This run uses the ASAP7 PDK with modified .lib files. The gates' delay, capacitance and power values were changed, so the results differ from those of the original ASAP7. The other PDK files (.lef, .gds, wire RC) are unchanged.

$ cat config.mk
export PLATFORM = asap7
export DESIGN_NAME = alarm_ctrl
export DESIGN_NICKNAME = d
export VERILOG_FILES = /design/src/rtl/alarm_pkg.sv /design/src/rtl/alarm_ctrl_tick_counter.sv /design/src/rtl/alarm_ctrl.sv
export SDC_FILE = /design/constraint.sdc
export NUM_CORES = 1
export LEC_CHECK = 0
export ABC_AREA = 1
export BC_NLDM_LIB_FILES = /design/modified/asap7sc7p5t_AO_RVT_FF_nldm_211120.lib /design/modified/asap7sc7p5t_INVBUF_RVT_FF_nldm_220122.lib /design/modified/asap7sc7p5t_OA_RVT_FF_nldm_211120.lib /design/modified/asap7sc7p5t_SIMPLE_RVT_FF_nldm_211120.lib /design/modified/asap7sc7p5t_SEQ_RVT_FF_nldm_220123.lib
export BUFFER_PORTS_ARGS = -buffer_cell BUFx4_ASAP7_75t_R
export CORE_ASPECT_RATIO = 1.25
export CORE_UTILIZATION = 57
export CORNER = BC
export DETAILED_ROUTE_END_ITERATION = 8
export PLACE_DENSITY_LB_ADDON = 0.08
export SLEW_MARGIN = 10
export SYNTH_ARGS = -nofsm -noshare
export SYNTH_HDL_FRONTEND = slang
export SYNTH_SLANG_ARGS = --single-unit
$ cat constraint.sdc
# times in ps, capacitances in fF
create_clock -name clk -period 337 [get_ports clk]
set_input_delay 33.7 -clock clk [delete_from_list [all_inputs] [get_ports clk]]
set_output_delay 33.7 -clock clk [all_outputs]
set_load 1 [all_outputs]
$ cat src/rtl/alarm_pkg.sv
// Shared definitions for the alarm controller: state encoding and time-of-day limits.
package alarm_pkg;

  typedef enum logic [1:0] {
    OFF     = 2'd0,
    ARMED   = 2'd1,
    RINGING = 2'd2,
    SNOOZE  = 2'd3
  } alarm_state_t;

  localparam int SEC_PER_MIN = 60;
  localparam int HOUR_MAX    = 23;
  localparam int MIN_MAX     = 59;

  localparam int RING_CNT_W  = 6;
  localparam int SNZ_CNT_W   = 10;

endpackage

$ cat src/rtl/alarm_ctrl_tick_counter.sv
// Loadable down-counter advanced by the one-second tick; stops at zero.
module tick_counter #(
  parameter int W = 10
) (
  input  logic         clk,
  input  logic         rst_n,
  input  logic         clr,
  input  logic         load,
  input  logic [W-1:0] load_val,
  input  logic         tick,
  output logic         zero,
  output logic         last
);

  logic [W-1:0] cnt;

  always_ff @(posedge clk or negedge rst_n) begin
    if (!rst_n) begin
      cnt <= '0;
    end else if (clr) begin
      cnt <= '0;
    end else if (load) begin
      cnt <= load_val;
    end else if (tick && (cnt != '0)) begin
      cnt <= cnt - 1'b1;
    end
  end

  assign zero = (cnt == '0);
  // last marks the value that the next tick will take to zero
  assign last = (cnt == W'(1));

endmodule

$ cat src/rtl/alarm_ctrl.sv
// Alarm controller: trigger on time match, ring with timeout, bounded snooze, stop.
module alarm_ctrl
  import alarm_pkg::*;
#(
  parameter int RING_SECS  = 60,
  parameter int SNOOZE_MIN = 5,
  parameter int MAX_SNOOZE = 3
) (
  input  logic       clk,
  input  logic       rst_n,
  input  logic       sec_tick,
  input  logic [5:0] cur_hour,
  input  logic [5:0] cur_min,
  input  logic [5:0] cur_sec,
  input  logic [5:0] limit_hour,
  input  logic [5:0] limit_min,
  input  logic       alarm_en,
  input  logic       stop_pulse,
  input  logic       snooze_pulse,
  output logic [1:0] state,
  output logic       ring,
  output logic       beep,
  output logic       missed,
  output logic [1:0] snooze_used
);

  localparam logic [RING_CNT_W-1:0] RING_LIMIT = RING_CNT_W'(RING_SECS);
  localparam logic [SNZ_CNT_W-1:0]  SNZ_LOAD   = SNZ_CNT_W'(SNOOZE_MIN * SEC_PER_MIN);
  localparam logic [1:0]            SNZ_MAX    = 2'(MAX_SNOOZE);

  alarm_state_t          st;
  logic [RING_CNT_W-1:0] ring_cnt;
  logic [RING_CNT_W-1:0] ring_nxt;
  logic                  match;
  logic                  snz_take;
  logic                  snz_tick;
  logic                  snz_zero;
  logic                  snz_last;
  logic                  snz_expire;

  assign ring_nxt = ring_cnt + 6'd1;

  // cur_sec==0 keeps a stopped alarm from re-firing later in the same minute
  assign match = sec_tick && (cur_hour == limit_hour) && (cur_min == limit_min)
                 && (cur_sec == 6'd0);

  assign snz_take = alarm_en && !stop_pulse && snooze_pulse && (st == RINGING)
                    && (snooze_used < SNZ_MAX);
  assign snz_tick = alarm_en && !stop_pulse && sec_tick && (st == SNOOZE) && !snz_zero;
  assign snz_expire = snz_tick && snz_last;

  tick_counter #(
    .W (SNZ_CNT_W)
  ) u_snooze_cnt (
    .clk      (clk),
    .rst_n    (rst_n),
    .clr      (!alarm_en),
    .load     (snz_take),
    .load_val (SNZ_LOAD),
    .tick     (snz_tick),
    .zero     (snz_zero),
    .last     (snz_last)
  );

  always_ff @(posedge clk or negedge rst_n) begin
    if (!rst_n) begin
      st          <= OFF;
      ring        <= 1'b0;
      beep        <= 1'b0;
      missed      <= 1'b0;
      snooze_used <= 2'd0;
      ring_cnt    <= '0;
    end else if (!alarm_en) begin
      st          <= OFF;
      ring        <= 1'b0;
      beep        <= 1'b0;
      missed      <= 1'b0;
      snooze_used <= 2'd0;
      ring_cnt    <= '0;
    end else begin
      if (stop_pulse) missed <= 1'b0;
      case (st)
        OFF: st <= ARMED;
        ARMED: begin
          if (!stop_pulse && match) begin
            st          <= RINGING;
            ring        <= 1'b1;
            beep        <= 1'b0;
            missed      <= 1'b0;
            snooze_used <= 2'd0;
            ring_cnt    <= '0;
          end
        end
        RINGING: begin
          if (stop_pulse) begin
            st          <= ARMED;
            ring        <= 1'b0;
            beep        <= 1'b0;
            snooze_used <= 2'd0;
          end else if (snz_take) begin
            st          <= SNOOZE;
            ring        <= 1'b0;
            beep        <= 1'b0;
            snooze_used <= snooze_used + 2'd1;
          end else if (sec_tick) begin
            if (ring_nxt == RING_LIMIT) begin
              st     <= ARMED;
              ring   <= 1'b0;
              beep   <= 1'b0;
              missed <= 1'b1;
            end else begin
              ring_cnt <= ring_nxt;
              beep     <= ~beep;
            end
          end
        end
        SNOOZE: begin
          if (stop_pulse) begin
            st          <= ARMED;
            snooze_used <= 2'd0;
          end else if (snz_expire) begin
            st       <= RINGING;
            ring     <= 1'b1;
            beep     <= 1'b0;
            ring_cnt <= '0;
          end
        end
      endcase
    end
  end

  assign state = st;

endmodule
$ cat asap7_excerpts/config.mk
# Excerpt of asap7/config.mk
# A value set with ?= is a default, which the design's own settings replace.
export DONT_USE_CELLS          = *x1p*_ASAP7* *xp*_ASAP7*
export DONT_USE_CELLS          += SDF* ICG*
export IO_PLACER_H             ?= M4
export IO_PLACER_V             ?= M5
export MIN_ROUTING_LAYER       ?= M2
export MIN_CLK_ROUTING_LAYER   ?= M4
export MAX_ROUTING_LAYER       ?= M7
$ cat asap7_excerpts/tech.lef
# Excerpt of asap7/lef/asap7_tech_1x_201209.lef
LAYER M2
  TYPE ROUTING ;
  DIRECTION HORIZONTAL ;
  WIDTH 0.018 ;
  PITCH 0.045 0.036 ;
END M2
LAYER M3
  TYPE ROUTING ;
  DIRECTION VERTICAL ;
  PITCH 0.036 ;
  WIDTH 0.018 ;
END M3
LAYER M4
  TYPE ROUTING ;
  DIRECTION HORIZONTAL ;
  PITCH 0.048 ;
  WIDTH 0.024 ;
END M4
LAYER M5
  TYPE ROUTING ;
  DIRECTION VERTICAL ;
  PITCH 0.048 ;
  WIDTH 0.024 ;
END M5
LAYER M6
  TYPE ROUTING ;
  DIRECTION HORIZONTAL ;
  PITCH 0.064 ;
  WIDTH 0.032 ;
END M6
LAYER M7
  TYPE ROUTING ;
  DIRECTION VERTICAL ;
  PITCH 0.064 ;
  WIDTH 0.032 ;
  TYPE ROUTING ;
  DIRECTION VERTICAL ;
END M7
# Excerpt of asap7/lef/asap7sc7p5t_28_R_1x_220121a.lef
SITE asap7sc7p5t
  CLASS CORE ;
  SIZE 0.054 BY 0.270 ;
END asap7sc7p5t
$ cat asap7_excerpts/setRC.tcl
# Excerpt of asap7/setRC.tcl
# Resistance in kohm and capacitance in fF, per um of wire. Final timing uses extracted values instead.
set_layer_rc -layer M2 -resistance 4.62311E-02 -capacitance 1.84542E-01
set_layer_rc -layer M3 -resistance 3.63251E-02 -capacitance 1.53955E-01
set_layer_rc -layer M4 -resistance 2.03083E-02 -capacitance 1.89434E-01
set_layer_rc -layer M5 -resistance 1.93005E-02 -capacitance 1.71593E-01
set_layer_rc -layer M6 -resistance 1.18619E-02 -capacitance 1.76146E-01
set_layer_rc -layer M7 -resistance 1.25311E-02 -capacitance 1.47030E-01
set_wire_rc -signal -resistance 3.23151E-02 -capacitance 1.73323E-01
set_wire_rc -clock -resistance 5.13971E-02 -capacitance 1.44549E-01
$ cat asap7_excerpts/modified/cells.lib
/* Modified .lib (not the original ASAP7 values) */
/* An excerpt, not the whole library; the values are the modified ones that the flow read. Cells:
   for some kinds of gate, the type with the most total area after synthesis of run 1. It also
   covers part of the worst setup path after layout of run 1. Some of that path's arcs have their
   delay table, with only the index points near the path's slews and loads. Further tables are
   examples, with their first few index points only. Units and nominal conditions, the same in each
   file, are given once. Everything else is left out. */
/* /design/modified/asap7sc7p5t_AO_RVT_FF_nldm_211120.lib (modified) */
library (asap7sc7p5t_AO_RVT_FF_nldm_211120) {
  delay_model : table_lookup;
  capacitive_load_unit (1,ff);
  leakage_power_unit : "1pW";
  time_unit : "1ps";
  voltage_unit : "1V";
  nom_voltage : 0.77;
  lu_table_template (delay_template_7x7_x1) {
    variable_1 : input_net_transition;
    variable_2 : total_output_net_capacitance;
  }
  cell (AO21x1_ASAP7_75t_R) {
    area : 0.08748;
    leakage_power () {
      value : 71.3531;
    }
    pin (Y) {
      direction : output;
      function : "(A1 * A2) + (B)";
    }
    pin (A1) {
      direction : input;
      capacitance : 0.582808;
    }
    pin (A2) {
      direction : input;
      capacitance : 0.596123;
    }
    pin (B) {
      direction : input;
      capacitance : 0.596395;
    }
  }
  cell (AO21x2_ASAP7_75t_R) {
    area : 0.10206;
    pin (Y) {
      direction : output;
      function : "(A1 * A2) + (B)";
      timing () {
        related_pin : "A2";
        timing_sense : positive_unate;
        timing_type : combinational;
        cell_fall (delay_template_7x7_x1) {
          index_1 ("5, 10, 20");
          index_2 ("2.88, 5.76, 11.52");
          values ( \
            "29.7695, 36.1325, 47.3262", \
            "31.8274, 38.2148, 49.3935", \
            "36.4974, 42.849, 53.9724" \
          );
        }
      }
    }
    pin (A1) {
      direction : input;
      capacitance : 0.582457;
    }
    pin (A2) {
      direction : input;
      capacitance : 0.597425;
    }
    pin (B) {
      direction : input;
      capacitance : 0.597662;
    }
  }
}
/* /design/modified/asap7sc7p5t_INVBUF_RVT_FF_nldm_220122.lib (modified) */
library (asap7sc7p5t_INVBUF_RVT_FF_nldm_211120) {
  lu_table_template (delay_template_7x7_x1) {
    variable_1 : input_net_transition;
    variable_2 : total_output_net_capacitance;
  }
  cell (BUFx6f_ASAP7_75t_R) {
    area : 0.1458;
    leakage_power () {
      value : 180.042;
    }
    pin (Y) {
      direction : output;
      function : "A";
      timing () {
        related_pin : "A";
        timing_sense : positive_unate;
        timing_type : combinational;
        cell_rise (delay_template_7x7_x1) {
          index_1 ("5, 10, 20");
          index_2 ("2.88, 5.76");
          values ( \
            "11.1796, 12.8783", \
            "12.7552, 14.4453", \
            "15.2904, 17.0001" \
          );
        }
      }
    }
    pin (A) {
      direction : input;
      capacitance : 1.19984;
    }
  }
  cell (INVx1_ASAP7_75t_R) {
    area : 0.04374;
    leakage_power () {
      value : 32.6162;
    }
    pin (Y) {
      direction : output;
      function : "!A";
    }
    pin (A) {
      direction : input;
      capacitance : 0.656367;
    }
  }
  cell (INVx4_ASAP7_75t_R) {
    area : 0.08748;
    pin (Y) {
      direction : output;
      function : "!A";
      timing () {
        related_pin : "A";
        timing_sense : negative_unate;
        timing_type : combinational;
        cell_rise (delay_template_7x7_x1) {
          index_1 ("10, 20, 40");
          index_2 ("2.88, 5.76");
          values ( \
            "9.17718, 12.4733", \
            "12.0487, 16.3572", \
            "15.967, 21.659" \
          );
        }
      }
    }
    pin (A) {
      direction : input;
      capacitance : 2.48957;
    }
  }
}
/* /design/modified/asap7sc7p5t_OA_RVT_FF_nldm_211120.lib (modified) */
library (asap7sc7p5t_OA_RVT_FF_nldm_211120) {
  lu_table_template (delay_template_7x7_x1) {
    variable_1 : input_net_transition;
    variable_2 : total_output_net_capacitance;
  }
  power_lut_template (power_template_7x7_x1) {
    variable_1 : input_transition_time;
    variable_2 : total_output_net_capacitance;
  }
  cell (OAI21x1_ASAP7_75t_R) {
    area : 0.11664;
    leakage_power () {
      value : 83.3329;
    }
    pin (Y) {
      direction : output;
      function : "(!A1 * !A2) + (!B)";
      timing () {
        related_pin : "A1";
        timing_sense : negative_unate;
        timing_type : combinational;
        cell_rise (delay_template_7x7_x1) {
          index_1 ("40, 80");
          index_2 ("0.72, 1.44, 2.88");
          values ( \
            "15.6605, 18.816, 24.1326", \
            "20.6989, 24.7788, 31.7269" \
          );
        }
      }
      internal_power () {
        related_pin : "B";
        when : "(!A1 * A2)";
        rise_power (power_template_7x7_x1) {
          index_1 ("5, 10");
          index_2 ("0.72, 1.44");
          values ( \
            "0.546964, 0.55754", \
            "0.534293, 0.540675" \
          );
        }
      }
    }
    pin (A1) {
      direction : input;
      capacitance : 1.0905;
    }
    pin (A2) {
      direction : input;
      capacitance : 0.94945;
    }
    pin (B) {
      direction : input;
      capacitance : 1.21342;
    }
  }
}
/* /design/modified/asap7sc7p5t_SIMPLE_RVT_FF_nldm_211120.lib (modified) */
library (asap7sc7p5t_SIMPLE_RVT_FF_nldm_250407) {
  lu_table_template (delay_template_7x7) {
    variable_1 : input_net_transition;
    variable_2 : total_output_net_capacitance;
  }
  power_lut_template (power_template_7x7) {
    variable_1 : input_transition_time;
    variable_2 : total_output_net_capacitance;
  }
  cell (AND2x2_ASAP7_75t_R) {
    area : 0.08748;
    cell_leakage_power : 75.8533;
    leakage_power () {
      value : 75.8533;
    }
    pin (Y) {
      direction : output;
      function : "(A * B)";
      timing () {
        related_pin : "A";
        timing_sense : positive_unate;
        timing_type : combinational;
        cell_rise (delay_template_7x7) {
          index_1 ("5, 10, 20");
          index_2 ("1.44, 2.88");
          values ( \
            "22.1363, 25.9267", \
            "23.6138, 27.4006", \
            "26.2507, 30.0576" \
          );
        }
      }
    }
    pin (A) {
      direction : input;
      capacitance : 0.684288;
    }
    pin (B) {
      direction : input;
      capacitance : 0.698183;
    }
  }
  cell (NAND2x1_ASAP7_75t_R) {
    area : 0.08748;
    cell_leakage_power : 36.5114;
    leakage_power () {
      value : 36.5114;
    }
    pin (Y) {
      direction : output;
      function : "(!A) + (!B)";
      internal_power () {
        related_pin : "B";
        rise_power (power_template_7x7) {
          index_1 ("5, 10, 20");
          index_2 ("0.72, 1.44, 2.88");
          values ( \
            "0.3341, 0.365279, 0.393807", \
            "0.304719, 0.33177, 0.363234", \
            "0.294332, 0.310515, 0.332225" \
          );
        }
      }
    }
    pin (A) {
      direction : input;
      capacitance : 1.13293;
    }
    pin (B) {
      direction : input;
      capacitance : 1.13458;
    }
  }
  cell (NAND2x2_ASAP7_75t_R) {
    area : 0.1458;
    pin (Y) {
      direction : output;
      function : "(!A) + (!B)";
      timing () {
        related_pin : "B";
        timing_sense : negative_unate;
        timing_type : combinational;
        cell_fall (delay_template_7x7) {
          index_1 ("20, 40");
          index_2 ("2.88, 5.76, 11.52");
          values ( \
            "11.9272, 16.5012, 23.8104", \
            "14.668, 20.7445, 30.1584" \
          );
        }
      }
    }
    pin (A) {
      direction : input;
      capacitance : 2.20404;
    }
    pin (B) {
      direction : input;
      capacitance : 2.33285;
    }
  }
  cell (NOR2x1_ASAP7_75t_R) {
    area : 0.08748;
    cell_leakage_power : 22.019;
    leakage_power () {
      value : 22.019;
    }
    pin (Y) {
      direction : output;
      function : "(!A * !B)";
    }
    pin (A) {
      direction : input;
      capacitance : 1.26375;
    }
    pin (B) {
      direction : input;
      capacitance : 1.28086;
    }
  }
  cell (NOR2x2_ASAP7_75t_R) {
    area : 0.1458;
    pin (Y) {
      direction : output;
      function : "(!A * !B)";
      timing () {
        related_pin : "B";
        timing_sense : negative_unate;
        timing_type : combinational;
        cell_fall (delay_template_7x7) {
          index_1 ("20, 40");
          index_2 ("2.88, 5.76");
          values ( \
            "12.1307, 16.5341", \
            "15.3826, 21.1395" \
          );
        }
      }
    }
    pin (A) {
      direction : input;
      capacitance : 2.44564;
    }
    pin (B) {
      direction : input;
      capacitance : 2.58283;
    }
  }
  cell (OR2x2_ASAP7_75t_R) {
    area : 0.08748;
    cell_leakage_power : 101.459;
    leakage_power () {
      value : 101.459;
    }
    pin (Y) {
      direction : output;
      function : "(A) + (B)";
      timing () {
        related_pin : "A";
        timing_sense : positive_unate;
        timing_type : combinational;
        cell_rise (delay_template_7x7) {
          index_1 ("5, 10, 20");
          index_2 ("1.44, 2.88");
          values ( \
            "17.2833, 20.1332", \
            "19.1717, 22.0143", \
            "22.7309, 25.5734" \
          );
        }
      }
    }
    pin (A) {
      direction : input;
      capacitance : 0.597084;
    }
    pin (B) {
      direction : input;
      capacitance : 0.594924;
    }
  }
  cell (TIEHIx1_ASAP7_75t_R) {
    area : 0.04374;
    cell_leakage_power : 0.432423;
    leakage_power () {
      value : 0.432423;
    }
    pin (H) {
      direction : output;
      function : "1";
    }
  }
  cell (XNOR2x2_ASAP7_75t_R) {
    area : 0.16038;
    cell_leakage_power : 135.841;
    leakage_power () {
      value : 135.841;
    }
    pin (Y) {
      direction : output;
      function : "(A * B) + (!A * !B)";
      timing () {
        related_pin : "A";
        timing_sense : non_unate;
        timing_type : combinational;
        cell_rise (delay_template_7x7) {
          index_1 ("5, 10");
          index_2 ("1.44, 2.88, 5.76");
          values ( \
            "22.1868, 24.6129, 28.9686", \
            "23.423, 25.8549, 30.2063" \
          );
        }
      }
    }
    pin (A) {
      direction : input;
      capacitance : 1.30951;
    }
    pin (B) {
      direction : input;
      capacitance : 1.22735;
    }
  }
}
/* /design/modified/asap7sc7p5t_SEQ_RVT_FF_nldm_220123.lib (modified) */
library (asap7sc7p5t_SEQ_RVT_FF_nldm_220123) {
  lu_table_template (delay_template_7x7) {
    variable_1 : input_net_transition;
    variable_2 : total_output_net_capacitance;
  }
  power_lut_template (passive_power_template_7x1) {
    variable_1 : input_transition_time;
  }
  cell (DFFASRHQNx1_ASAP7_75t_R) {
    area : 0.37908;
    leakage_power () {
      value : 118.216;
    }
    pin (QN) {
      direction : output;
      function : "IQN";
      timing () {
        related_pin : "CLK";
        timing_sense : non_unate;
        timing_type : rising_edge;
        cell_rise (delay_template_7x7) {
          index_1 ("10, 20, 40, 80");
          index_2 ("2.88, 5.76, 11.52");
          values ( \
            "47.8334, 57.5094, 74.0094", \
            "50.5411, 60.2201, 76.7139", \
            "54.4694, 64.1477, 80.6348", \
            "59.6159, 69.2883, 85.7843" \
          );
        }
      }
    }
    pin (CLK) {
      direction : input;
      capacitance : 0.533341;
      internal_power () {
        when : "(!D * !RESETN * !SETN * !QN)";
        rise_power (passive_power_template_7x1) {
          index_1 ("5, 10, 20");
          values ( \
            "0.337845, 0.332957, 0.328222" \
          );
        }
      }
    }
    pin (D) {
      direction : input;
      capacitance : 0.660835;
    }
    pin (RESETN) {
      direction : input;
      capacitance : 0.851084;
    }
    pin (SETN) {
      direction : input;
      capacitance : 1.23433;
    }
    ff (IQN,IQNN) {
      clear : "!SETN";
      clocked_on : "CLK";
      next_state : "!D";
      preset : "!RESETN";
    }
  }
}
Results with the modified .lib:
* Yosys cells after proc, flatten, opt, wreduce, memory -nomap -nowiden
Index checks and enable logic that the tools add are counted.
Cells by class: add/subtract/negate cells 3, order comparisons 1, equal/unequal tests 21, mux-type cells 53, bitwise operators 1, reductions and logical operators 24
Operators with widths (number):
- 6-bit two-way mux | 8
- 10-bit two-way mux | 3
- 2-bit two-way mux | 13
- 3-bit != test (second input constant) | 8
- 1-bit two-way mux | 23
- 6-bit case mux with 3 select lines | 1
- 1-bit logical AND | 13
- 6-bit == test | 2
- 10-bit by 1-bit == test with 1-bit output (second input constant) | 1
- 10-bit logical NOT | 1
- 10-bit nonzero test | 1
- 10-bit by 1-bit subtractor with 10-bit output (second input constant) | 1
- 4-bit != test (second input constant) | 2
- 2-bit case mux with 4 select lines | 1
- 4-bit AND reduction | 2
- 8-bit AND reduction | 1
- 6-bit by 1-bit adder with 6-bit output (second input constant) | 1
- 6-bit == test (second input constant) | 1
- 6-bit logical NOT | 1
- 1-bit case mux with 3 select lines | 2
- 2-bit case mux with 3 select lines | 1
- 6-bit AND reduction | 1
- 5-bit by 4-bit != test with 1-bit output (second input constant) | 1
- 5-bit != test (second input constant) | 1
- 11 further kinds | 13
Word-level totals: register bits 23, input bits 36, output and inout port bits 7

* Depth between registers and ports, before layout
Gate-level depths: netlist of run 1.
depth in word-level cells 10, mapped depth 12

* Modules after synthesis
A second synthesis of run 1 with hierarchy kept.
Second synthesis, totals: cell total of the unflattened synthesis 297, area total of the unflattened synthesis 34.919 µm²
By module, submodules not included:
- alarm_ctrl | times used 1, cells an instance 200, area each 22.453 µm², seq. area each 4.928 µm²
- tick_counter | times used 1, cells an instance 97, area each 12.466 µm², seq. area each 3.791 µm²

* Least setup slack after synthesis of run 1
No wires, ideal clock.
path type reg-to-reg, from register u_snooze_cnt.cnt[0], to register ring_cnt[0], setup time 15.4 ps, data arrival time 234.0 ps, required time 321.6 ps, setup slack 87.6 ps, cell stages (with the launch flop) 10, buffers on the path 0, period minus slack after synthesis 249.4 ps, path through DFFASRHQNx1 NAND2x2 NOR2x1 NAND2x1 OAI21x1 OAI21x1 INVx1 NOR2x1 NAND2x1 OAI21x1
On the way: cells in the longest elaborated chain, start to end 6
Ends and longest elaborated chain:
- from (decl) | line alarm_ctrl_tick_counter.sv:15 | logic [W-1:0] cnt;
- from (signal assigned) | line alarm_ctrl_tick_counter.sv:23 | cnt <= load_val;
- from (signal assigned) | line alarm_ctrl_tick_counter.sv:25 | cnt <= cnt - 1'b1;
- 10-bit logical NOT | line alarm_ctrl_tick_counter.sv:29 | assign zero = (cnt == '0);
- 1-bit logical NOT | line alarm_ctrl.sv:49 | assign snz_tick = alarm_en && !stop_pulse && sec_tick && (st == SNOOZE) && !snz_zero;
- 1-bit logical AND | line alarm_ctrl.sv:49
- 1-bit logical AND (*) | line alarm_ctrl.sv:50 | assign snz_expire = snz_tick && snz_last;
- 3-bit != test (no line) (*)
- 8-bit AND reduction (no line) (*)
- to (signal assigned) | line alarm_ctrl.sv:112 | ring_cnt <= ring_nxt;
- to (decl) | line alarm_ctrl.sv:32 | logic [RING_CNT_W-1:0] ring_cnt;
Mark *: on every way between the ends. The rest lies on a longest branch, timed or not. A chain may end at the register's enable or synchronous reset.

* Final worst setup path of run 1
from register snooze_used[0], to register u_snooze_cnt.cnt[2]
On the way: cells in the longest elaborated chain, start to end 4
Ends and longest elaborated chain:
- from (decl) | line alarm_ctrl.sv:24 | output logic [1:0] snooze_used
- from (signal assigned) | line alarm_ctrl.sv:104 | snooze_used <= snooze_used + 2'd1;
- 2-bit < comparator (*) | line alarm_ctrl.sv:48 | && (snooze_used < SNZ_MAX);
- 1-bit logical AND (*) | line alarm_ctrl.sv:48
- 10-bit two-way mux | line alarm_ctrl_tick_counter.sv:22 | end else if (load) begin
- 10-bit two-way mux | line alarm_ctrl_tick_counter.sv:20 | end else if (clr) begin
Marks and branches as above.

* The excerpt's cells in the synthesized netlist of run 1
Instances and area:
- DFFASRHQNx1 | number 23, area 8.719 µm²
- OAI21x1 | number 37, area 4.316 µm²
- NAND2x1 | number 29, area 2.537 µm²
- NOR2x1 | number 26, area 2.274 µm²
- XNOR2x2 | number 13, area 2.085 µm²
- INVx1 | number 29, area 1.268 µm²
- AO21x1 | number 13, area 1.137 µm²
- NAND2x2 | number 5, area 0.729 µm²
- OR2x2 | number 8, area 0.700 µm²
- AND2x2 | number 6, area 0.525 µm²
- NOR2x2 | number 3, area 0.437 µm²
- BUFx6f | number 2, area 0.292 µm²
- AO21x2 | number 1, area 0.102 µm²
- INVx4 | number 1, area 0.087 µm²
- TIEHIx1 | number 1, area 0.044 µm²
- types not in the excerpt (15) | number 34, area 3.995 µm²
- all cells | number 231, area 29.247 µm²

* Slew, load and delay along the final worst setup path of run 1
With extracted wires. A load is pins plus wire; the timer also models wire resistance, so a delay can differ from the table's value at that load.
Start of the path: path type reg-to-reg, clock arrival at the launching flip-flop 36.0 ps
Arc by arc:
- DFFASRHQNx1 | timing arc CLK->QN, transitions rise->rise, input wire delay 0.0 ps, input transition 30.6 ps, load 4.56 fF, cell delay 58.1 ps
- INVx3 | timing arc A->Y, transitions rise->fall, input wire delay 0.3 ps, input transition 38.5 ps, load 2.73 fF, cell delay 14.2 ps
- AO21x2 | timing arc A2->Y, transitions fall->fall, input wire delay 0.2 ps, input transition 18.1 ps, load 3.53 fF, cell delay 36.8 ps
- INVx2 | timing arc A->Y, transitions fall->rise, input wire delay 0.5 ps, input transition 21.2 ps, load 4.45 fF, cell delay 20.1 ps
- NAND2x2 | timing arc B->Y, transitions rise->fall, input wire delay 0.3 ps, input transition 26.7 ps, load 10.25 fF, cell delay 23.1 ps
- INVx4 | timing arc A->Y, transitions fall->rise, input wire delay 2.5 ps, input transition 38.1 ps, load 3.45 fF, cell delay 16.6 ps
- NOR2x2 | timing arc B->Y, transitions rise->fall, input wire delay 0.3 ps, input transition 20.2 ps, load 4.39 fF, cell delay 14.3 ps
- NAND2x2 | timing arc B->Y, transitions fall->rise, input wire delay 0.4 ps, input transition 20.2 ps, load 10.04 fF, cell delay 26.7 ps
- INVx1 | timing arc A->Y, transitions rise->fall, input wire delay 1.1 ps, input transition 47.3 ps, load 6.36 fF, cell delay 43.4 ps
- OAI21x1 | timing arc A1->Y, transitions fall->rise, input wire delay 0.5 ps, input transition 59.1 ps, load 1.01 fF, cell delay 19.5 ps
End of the path: data arrival time 314.9 ps, required time 360.6 ps, setup slack 45.8 ps

Results with the modified .lib:
==> results of run 1 <==
-- flip-flops by register name, summed over array words and instances, names as in the netlist --
name / flops
state: 2
ring_cnt: 6
ring: 1
missed: 1
u_snooze_cnt.cnt: 10
beep: 1
snooze_used: 2
-- layer usage --
layer	GRT usage (%)	wire length, um	up-vias
M1	-	-	841
M5	1.79	13	0
M4	4.14	71	16
M2	15.7	156	1107
M6	0	0	0
M3	18.5	282	143
M7	0	0	-
-- power groups by stage --
stage | sequential (W) | combinational (W) | clock (W)
3_5_place_dp | 0.000132 | 0.000299 | 0
2_1_floorplan | 0.000122 | 0.000253 | 0
3_3_place_gp | 0.000132 | 0.000298 | 0
6_report | 0.000130 | 0.000300 | 0.0000540
4_1_cts | 0.000130 | 0.000301 | 0.0000548
5_1_grt | 0.000131 | 0.000312 | 0.0000570
-- cell type report --
class | count | area, sq um | share of cell area (%)
clock inverter | 1 | 0.0729 | 0.201
tie | 23 | 1.01 | 2.78
tap | 58 | 1.69 | 4.67
multi-input combinational | 168 | 18.3 | 50.7
clock buffer | 3 | 0.219 | 0.604
sequential | 23 | 8.72 | 24.1
inverter | 36 | 1.78 | 4.92
timing repair buffer | 43 | 4.36 | 12.0
-- synth_stat cells --
cell	number
OA21x2	3
XNOR2x2	13
NOR3x1	1
BUFx6f	2
NAND2x2	5
AOI211x1	1
NOR2x1	26
NAND2x1	29
AND4x1	1
INVx3	1
NOR2x2	3
TIEHIx1	1
AND3x1	5
NAND3x1	6
INVx6	1
INVx4	1
OR5x1	1
OR4x1	2
INVx2	4
XOR2x2	5
AO21x2	1
AND2x2	6
OAI21x1	37
BUFx2	1
OA211x2	1
AOI21x1	1
AO21x1	13
OR2x2	8
INVx1	29
DFFASRHQNx1	23
-- timing repair --
action                     CTS  global route
setup endpoints to repair    0             0
hold endpoints to repair    10             0
hold buffers                 1             0
-- worst max-delay path by stage --
stage	from	to	cells past startpoint	slack, ps
global route	snooze_used[0]$_DFFE_PN0P_	u_snooze_cnt.cnt[3]$_DFFE_PN0P_	9	37
global placement	alarm_en	u_snooze_cnt.cnt[2]$_DFFE_PN0P_	11	52
finish	snooze_used[0]$_DFFE_PN0P_	u_snooze_cnt.cnt[2]$_DFFE_PN0P_	9	46
CTS	snooze_used[0]$_DFFE_PN0P_	u_snooze_cnt.cnt[2]$_DFFE_PN0P_	9	50
detailed placement	alarm_en	u_snooze_cnt.cnt[2]$_DFFE_PN0P_	11	53
floorplan	u_snooze_cnt.cnt[0]$_DFFE_PN0P_	ring_cnt[0]$_DFFE_PN0P_	9	88
-- through the flow --
| step | hold WS, ps | utilization [%] |
|---|---|---|
| 2_1_floorplan | 16.8 | - |
| 3_3_place_gp | 42.0 | 71.8 |
| 3_5_place_dp | 41.9 | 71.8 |
| 4_1_cts | 9.60 | 72.5 |
| 5_1_grt | 8.34 | 72.5 |
| 6_report | 9.01 | 72.5 |
-- worst max-delay path, cell delays in order (launching register included) --
cell and delay (ps):
DFFASRHQNx1 58, INVx3 14, AO21x2 37, INVx2 20, NAND2x2 23, INVx4 17
NOR2x2 14, NAND2x2 27, INVx1 43, OAI21x1 19
-- logic make-up after synthesis --
logic type | count (synthesis) | share of synthesized area, %
AO/OA/AOI/OAI | 57 | 21.4
XOR/XNOR | 18 | 9.87
buffers and inverters | 39 | 7.33
flip-flops | 23 | 29.8
other | 1 | 0.150
AND/OR/NAND/NOR | 93 | 31.4
-- placed cells by master (no fill, tap or decap), types with 8 or more instances in the layout --
cell type,synthesis,layout
TIEHIx1,1,23
OR2x2,8,8
NAND2x1,29,29
AO21x1,13,13
DFFASRHQNx1,23,23
INVx1,29,29
BUFx4,0,42
XNOR2x2,13,13
NOR2x1,26,26
OAI21x1,37,37
==> reports/metrics.yaml, run 1 <==
outcome: "complete, no violations"
critical_path_class: "flop to flop"
syn_area_sq_um: 29.2
gr-usage-all-layers_pct: 8.31
gp_congestion: 0.556
area_growth_pct: 23.7
drtAntennaViolNets: 0
end_kind: "flop"
viasPerCell: 5.94
die_w_um: 8.41
core_sq_um: 49.9
power_frac_seq_pct: 26.8
reg2reg_to: "u_snooze_cnt.cnt[2]$_DFFE_PN0P_"
yosysWarnings: 1
dp_slack_ps: 53.1
final_area_sq_um: 36.2
r2r_slack_ps: 46
finalSetupViolCount: 0
min_path_type: "primary input to asynchronous set/reset pin"
overflow: 0
cts_tree: "done"
h-tree-depth: 1
fmax_mhz: 3430
fin_skew_ps: 4.08
layout_setup_ws_ps: 45.8
grt_max_degree: 24
powerDensity_mw_per_mm2: 13400
finalNonFillerCells: 355
irDropWorstVdd_v: 0.00311
place_area_sq_um: 35.8
ctsResizeCount: 0
cts_buffer_depth: 2
p_sw_w: 0.000208
cts_made_buffers: 3
vias: 2107
synth_cell_types: 30
row_count: 29
dp_hpwl_um: 451
synth_largest_area_cell: "DFFASRHQNx1"
post_drt_wl_per_cell_um: 1.48
seq_area_frac_synth_pct: 29.8
clk_pin_slew_ps: 33
num-fill-cells: 276
port_buffers: 42
post-cts-setup-buffers: 0
intPower_w: 0.000275
max-cap-violations: 0
hold_viol: 0
clock_power_share_pct: 11.2
drt-initial-drc-count: 34
n_antenna_cell: 0
nets: 334
power_w: 0.000484
timing.rr.start: "snooze_used[0]$_DFFE_PN0P_"
grt_pass1_wl_um: 892
first_pass_iters: 2
rsz0062_at_grt: "no"
dieArea_sq_um: 84.1
first_global_vias: 2088
critPathRequiredTime_ps: 361
final_layout_size_suffix_gt1_share_pct: 33.3
worstPathMaxFanout: 11
clock_sinks: 23
synth_area_leaders: "DFFASRHQNx1 (30%), OAI21x1 (15%), NAND2x1 (8.7%)"
reg2reg_depth: 9
insertion_delay_ps: 37
cts_root_buffer: "BUFx2"
synth_cells: 231
routed_wl_um: 524
slew_violations: 0
relSlewSlack_pct: 75.8
dp_cells: 350
route.detailed.drc: 0
fin_setup_tns_ps: 0
fp.dieH_um: 10.0
finalCritPeriodShare_pct: 86.4
syn_area_per_cell_sq_um: 0.127
worst_ep_arrival_time_ps: 315
netlist.area_leader.share_pct: 29.8
worst_pin_slew_ps: 77.3
post-route-min-period_ps: 291
pin_count: 43
ys_ff_latch: 23
cp-start-kind: "flop"
initial_utilization_pct: 58.6
combPwrFrac_pct: 62.0
leakagePower_nw: 14.8
swShare_pct: 43.1
No activity file was read; power rests on OpenSTA's default activity.
==> inputs of run 2 (changes only) <==
--- a/config.mk
+++ b/config.mk
@@ -11,6 +11,7 @@
 export CORE_ASPECT_RATIO = 1.25
 export CORE_UTILIZATION = 57
 export CORNER = BC
+export CTS_BUF_LIST = BUFx8_ASAP7_75t_R BUFx16f_ASAP7_75t_R
 export DETAILED_ROUTE_END_ITERATION = 8
 export PLACE_DENSITY_LB_ADDON = 0.08
 export SLEW_MARGIN = 10
Results with the modified .lib:
==> run 2 against run 1 <==
- die area unchanged
- maximum frequency up 1.2%
- combinational power barely moved
- critical endpoint unchanged
- largest cell class unchanged
==> reports/metrics.yaml, run 2 (synthesis gave the netlist of run 1 again) <==
dp_hpwl_um: 451
reg.largest.list: "u_snooze_cnt.cnt: 10 flops, ring_cnt: 6 flops"
grt_max_degree: 24
post_drt_wl_per_cell_um: 1.47
initial_utilization_pct: 58.6
hold_viol: 0
outcome: "complete, no violations"
fmax_mhz: 3480
fp.dieH_um: 10.0
ctsResizeCount: 0
drt-m2-wl_um: 159
vias: 2075
finalCritPeriodShare_pct: 85.4
post-cts-setup-buffers: 0
regMostFlops: "u_snooze_cnt.cnt"
clk_pin_slew_ps: 15
worst_ep_arrival_time_ps: 309
grt_pass1_wl_um: 896
wl_m3_um: 280
ctsHoldBuffers: 0
max-cap-violations: 0
largest_reg_flops: 10
finalSetupViolCount: 0
layout_setup_ws_ps: 49.4
dp_slack_ps: 53.1
relSlewSlack_pct: 75.6
viasPerCell: 5.86
critical_path_class: "flop to flop"
die_w_um: 8.41
leakagePower_nw: 15.0
route.detailed.drc: 0
final_cell_mix: "BUFx4 (42), OAI21x1 (37), INVx1 (29), NAND2x1 (29), NOR2x1 (26)"
final_layout_size_suffix_gt1_share_pct: 33.1
place_area_sq_um: 35.8
powerDensity_mw_per_mm2: 14400
end_kind: "flop"
critPathRequiredTime_ps: 358
fin_util_pct: 73.0
num-fill-cells: 277
final_area_sq_um: 36.4
dieArea_sq_um: 84.1
routed-wl-m4_um: 69
cts_buffer_depth: 2
irDropWorstVdd_v: 0.00377
fin_skew_ps: 2.10
cp-start-kind: "flop"
port_buffers: 42
n_antenna_cell: 0
row_count: 29
worstPathMaxFanout: 11
multiInputGateArea_sq_um: 18.3
worst_pin_slew_ps: 78.0
slew_violations: 0
clock_sinks: 23
rsz0062_at_grt: "no"
core_sq_um: 49.9
min_path_type: "primary input to asynchronous set/reset pin"
dp_cells: 350
regArea_sq_um: 8.72
finalNonFillerCells: 354
h-tree-depth: 1
drtAntennaViolNets: 0
gr-usage-all-layers_pct: 8.37
drt-initial-drc-count: 17
insertion_delay_ps: 35
cts_tree: "done"
area_growth_pct: 24.5
top_layer: "M5"
post-route-min-period_ps: 288
gp_congestion: 0.556
cts_made_buffers: 3
fin_setup_tns_ps: 0
layout.cells.most_common: "BUFx4"
cts_root_buffer: "BUFx8"
overflow: 0
routed_wl_um: 522
nets: 333
first_pass_iters: 2
pin_count: 43
first_global_vias: 2085
[run 2: cell count changes in the layout (fill, tap and decap cells not counted)]
cell,previous run,this run
BUFx2,4,0
BUFx8,0,3
[run 2: layout make-up]
cell class,instances,share of cell area [%]
Clock inverter,1,0.200
Multi-Input combinational cell,168,50.4
Inverter,36,4.88
Tie cell,23,2.76
Sequential cell,23,23.9
Tap cell,58,4.64
Clock buffer,3,1.44
Timing Repair Buffer,42,11.8
[run 2: worst max-delay path: stages (launching register included)]
cell	delay [ps]
DFFASRHQNx1	54
INVx3	14
AO21x2	37
INVx2	20
NAND2x2	23
INVx4	17
NOR2x2	14
NAND2x2	27
INVx1	43
OAI21x1	20
[run 2: where the power goes]
| group | internal, W | total (W) | switching (W) | leakage, nW |
|---|---|---|---|---|
| Sequential | 0.000101 | 0.000130 | 0.0000295 | 1.48 |
| Combinational | 0.000156 | 0.000300 | 0.000144 | 13.1 |
| Clock | 0.0000574 | 0.0000934 | 0.0000360 | 0.364 |
| Total | 0.000314 | 0.000523 | 0.000209 | 15.0 |
[run 2: worst paths after layout]
check | slack (ps) | end | start | cells past startpoint
setup / recovery | 49 | u_snooze_cnt.cnt[2]$_DFFE_PN0P_ | snooze_used[0]$_DFFE_PN0P_ | 9
hold reg to reg | 48 | u_snooze_cnt.cnt[1]$_DFFE_PN0P_ | u_snooze_cnt.cnt[1]$_DFFE_PN0P_ | 1
min in group clk | 29 | state[0]$_DFFE_PN0P_ | alarm_en | 3
max in group asynchronous | 319 | u_snooze_cnt.cnt[6]$_DFFE_PN0P_ | rst_n | 1
setup reg to reg | 49 | u_snooze_cnt.cnt[2]$_DFFE_PN0P_ | snooze_used[0]$_DFFE_PN0P_ | 9
hold / removal | 5 | ring_cnt[5]$_DFFE_PN0P_ | rst_n | 1
[run 2: through the flow]
stage               total power, W  hold WS (ps)
global placement          0.000430          42.0
finish                    0.000523          4.60
floorplan                 0.000375          16.8
global route              0.000540          4.64
detailed placement        0.000432          41.9
CTS                       0.000525          5.79
[run 2: metal layers]
metal,vias up,global-route usage [%]
M3,126,18.4
M6,0,0
M7,-,0
M2,1094,15.8
M1,839,-
M4,16,4.44
M5,0,1.79
==> inputs of run 3 (changes only) <==
--- a/config.mk
+++ b/config.mk
@@ -8,7 +8,6 @@
 export ABC_AREA = 1
 export BC_NLDM_LIB_FILES = /design/modified/asap7sc7p5t_AO_RVT_FF_nldm_211120.lib /design/modified/asap7sc7p5t_INVBUF_RVT_FF_nldm_220122.lib /design/modified/asap7sc7p5t_OA_RVT_FF_nldm_211120.lib /design/modified/asap7sc7p5t_SIMPLE_RVT_FF_nldm_211120.lib /design/modified/asap7sc7p5t_SEQ_RVT_FF_nldm_220123.lib
 export BUFFER_PORTS_ARGS = -buffer_cell BUFx4_ASAP7_75t_R
-export CORE_ASPECT_RATIO = 1.25
 export CORE_UTILIZATION = 57
 export CORNER = BC
 export CTS_BUF_LIST = BUFx8_ASAP7_75t_R BUFx16f_ASAP7_75t_R
Results with the modified .lib:
==> run 3 against run 2 <==
- clock skew up 0.35 ps
- global-route usage down 0.32 points
- wire length down 1.5%
- worst hold slack better by 1.9 ps
- flip-flop and latch count unchanged
- design area down 0.56%
- critical endpoint is now u_snooze_cnt.cnt[3]$_DFFE_PN0P_
- largest power group unchanged
==> reports/metrics.yaml, run 3 (synthesis gave the netlist of run 1 again) <==
gr-usage-all-layers_pct: 8.05
clock_sinks: 23
finalNonFillerCells: 348
regArea_sq_um: 8.72
critPathRequiredTime_ps: 358
place_area_sq_um: 35.6
dp_hpwl_um: 444
viasPerCell: 5.96
grt_pass1_wl_um: 889
wl_m3_um: 252
area_growth_pct: 23.8
row_count: 26
finalCritPeriodShare_pct: 85.6
insertion_delay_ps: 35
multiInputGateArea_sq_um: 18.3
ctsResizeCount: 0
drtAntennaViolNets: 0
routed-wl-m4_um: 62
drt-initial-drc-count: 20
gp_congestion: 0.563
post-route-min-period_ps: 288
holdWs_ps: 6.52
post-cts-setup-buffers: 0
drt-m2-wl_um: 183
irDropWorstVdd_v: 0.00427
critical_path_class: "flop to flop"
r2r_slack_ps: 49
post_drt_wl_per_cell_um: 1.48
cts_buffer_depth: 2
clk_pin_slew_ps: 14
leakagePower_nw: 14.9
final_layout_size_suffix_gt1_share_pct: 32.8
fp.dieH_um: 9.16
regMostFlops: "u_snooze_cnt.cnt"
dieArea_sq_um: 84.0
initial_utilization_pct: 58.4
rsz0062_at_grt: "no"
nets: 333
max-cap-violations: 0
first_pass_iters: 2
fmax_mhz: 3470
hold_viol: 0
worstPathMaxFanout: 11
end_kind: "flop"
routed_wl_um: 514
final_area_sq_um: 36.2
cts_tree: "done"
vias: 2075
fin_skew_ps: 2.45
cts_made_buffers: 3
worst_ep_arrival_time_ps: 309
cp_cell_sequence: "INVx3 > AO21x2 > INVx2 > NAND2x2 > INVx4 > NOR2x2 > NAND2x2 > INVx1 > OAI21x1"
cp-start-kind: "flop"
die_w_um: 9.16
port_buffers: 42
reg2reg_to: "u_snooze_cnt.cnt[3]$_DFFE_PN0P_"
reg2reg_depth: 9
slew_violations: 0
route.detailed.drc: 0
worst_pin_slew_ps: 77.9
crit_path_frequent_cell: "NAND2x2"
reg.largest.list: "u_snooze_cnt.cnt: 10 flops, ring_cnt: 6 flops"
cpMaxStageDelayCell: "DFFASRHQNx1"
final_cell_mix: "BUFx4 (42), OAI21x1 (37), INVx1 (30)"
outcome: "complete, no violations"
largest_reg_flops: 10
grt_max_degree: 24
min_path_type: "primary input to asynchronous set/reset pin"
core_sq_um: 50.0
powerDensity_mw_per_mm2: 14300
fin_setup_tns_ps: 0
layout.cells.most_common: "BUFx4"
num-fill-cells: 319
timing.rr.start: "snooze_used[0]$_DFFE_PN0P_"
ctsHoldBuffers: 0
pin_count: 43
crit_path_max_incr_delay_ps: 55
h-tree-depth: 1
dp_cells: 344
finalSetupViolCount: 0
cts_root_buffer: "BUFx8"
n_antenna_cell: 0
overflow: 0
relSlewSlack_pct: 75.7
first_global_vias: 2029
run 3: layout make-up:
class,count,share of cell area [%]
multi-input combinational,168,50.6
sequential,23,24.1
timing repair buffer,42,11.8
inverter,36,4.91
tap,52,4.19
tie,23,2.78
clock buffer,3,1.45
clock inverter,1,0.121
run 3: power by group:
part / leakage, nW / internal, W / total, W / switching, W
clock: 0.331 / 0.0000562 / 0.0000904 / 0.0000342
combinational: 13.1 / 0.000156 / 0.000298 / 0.000142
sequential: 1.48 / 0.000101 / 0.000130 / 0.0000298
run 3: worst max-delay path, delay by kind of cell, from the launching register on:
kind,cells,cell delay (ps)
AOI/OAI and AO/OA,2,55
DFF,1,55
and+or+nand+nor,3,65
buffers and inverters,4,93
run 3: through the flow:
stage / total power [W] / util, % / setup slack [ps]
after floorplan: 0.000375 / - / 87.6
after global placement: 0.000429 / 71.2 / 56.5
after detailed placement: 0.000430 / 71.2 / 54.2
after CTS: 0.000519 / 72.4 / 53.3
after global routing: 0.000535 / 72.4 / 38.9
final: 0.000519 / 72.4 / 48.6
run 3: routing by layer:
layer / part of all wire [%] / global-route usage, % / up-vias
M7: 0 / 0 / -
M6: 0 / 0 / 0
M5: 2.9 / 2.40 / 0
M4: 12 / 3.64 / 16
M3: 49 / 16.1 / 122
M2: 36 / 17.1 / 1098
M1: - / - / 839
run 3: how the worst max path moves through the flow:
stage	from	end	cells after the start
after global placement	alarm_en	u_snooze_cnt.cnt[2]$_DFFE_PN0P_	11
final	snooze_used[0]$_DFFE_PN0P_	u_snooze_cnt.cnt[3]$_DFFE_PN0P_	9
after CTS	snooze_used[0]$_DFFE_PN0P_	u_snooze_cnt.cnt[3]$_DFFE_PN0P_	9
after global routing	snooze_used[0]$_DFFE_PN0P_	u_snooze_cnt.cnt[7]$_DFFE_PN0P_	9
after floorplan	u_snooze_cnt.cnt[0]$_DFFE_PN0P_	ring_cnt[0]$_DFFE_PN0P_	9
after detailed placement	alarm_en	u_snooze_cnt.cnt[7]$_DFFE_PN0P_	11
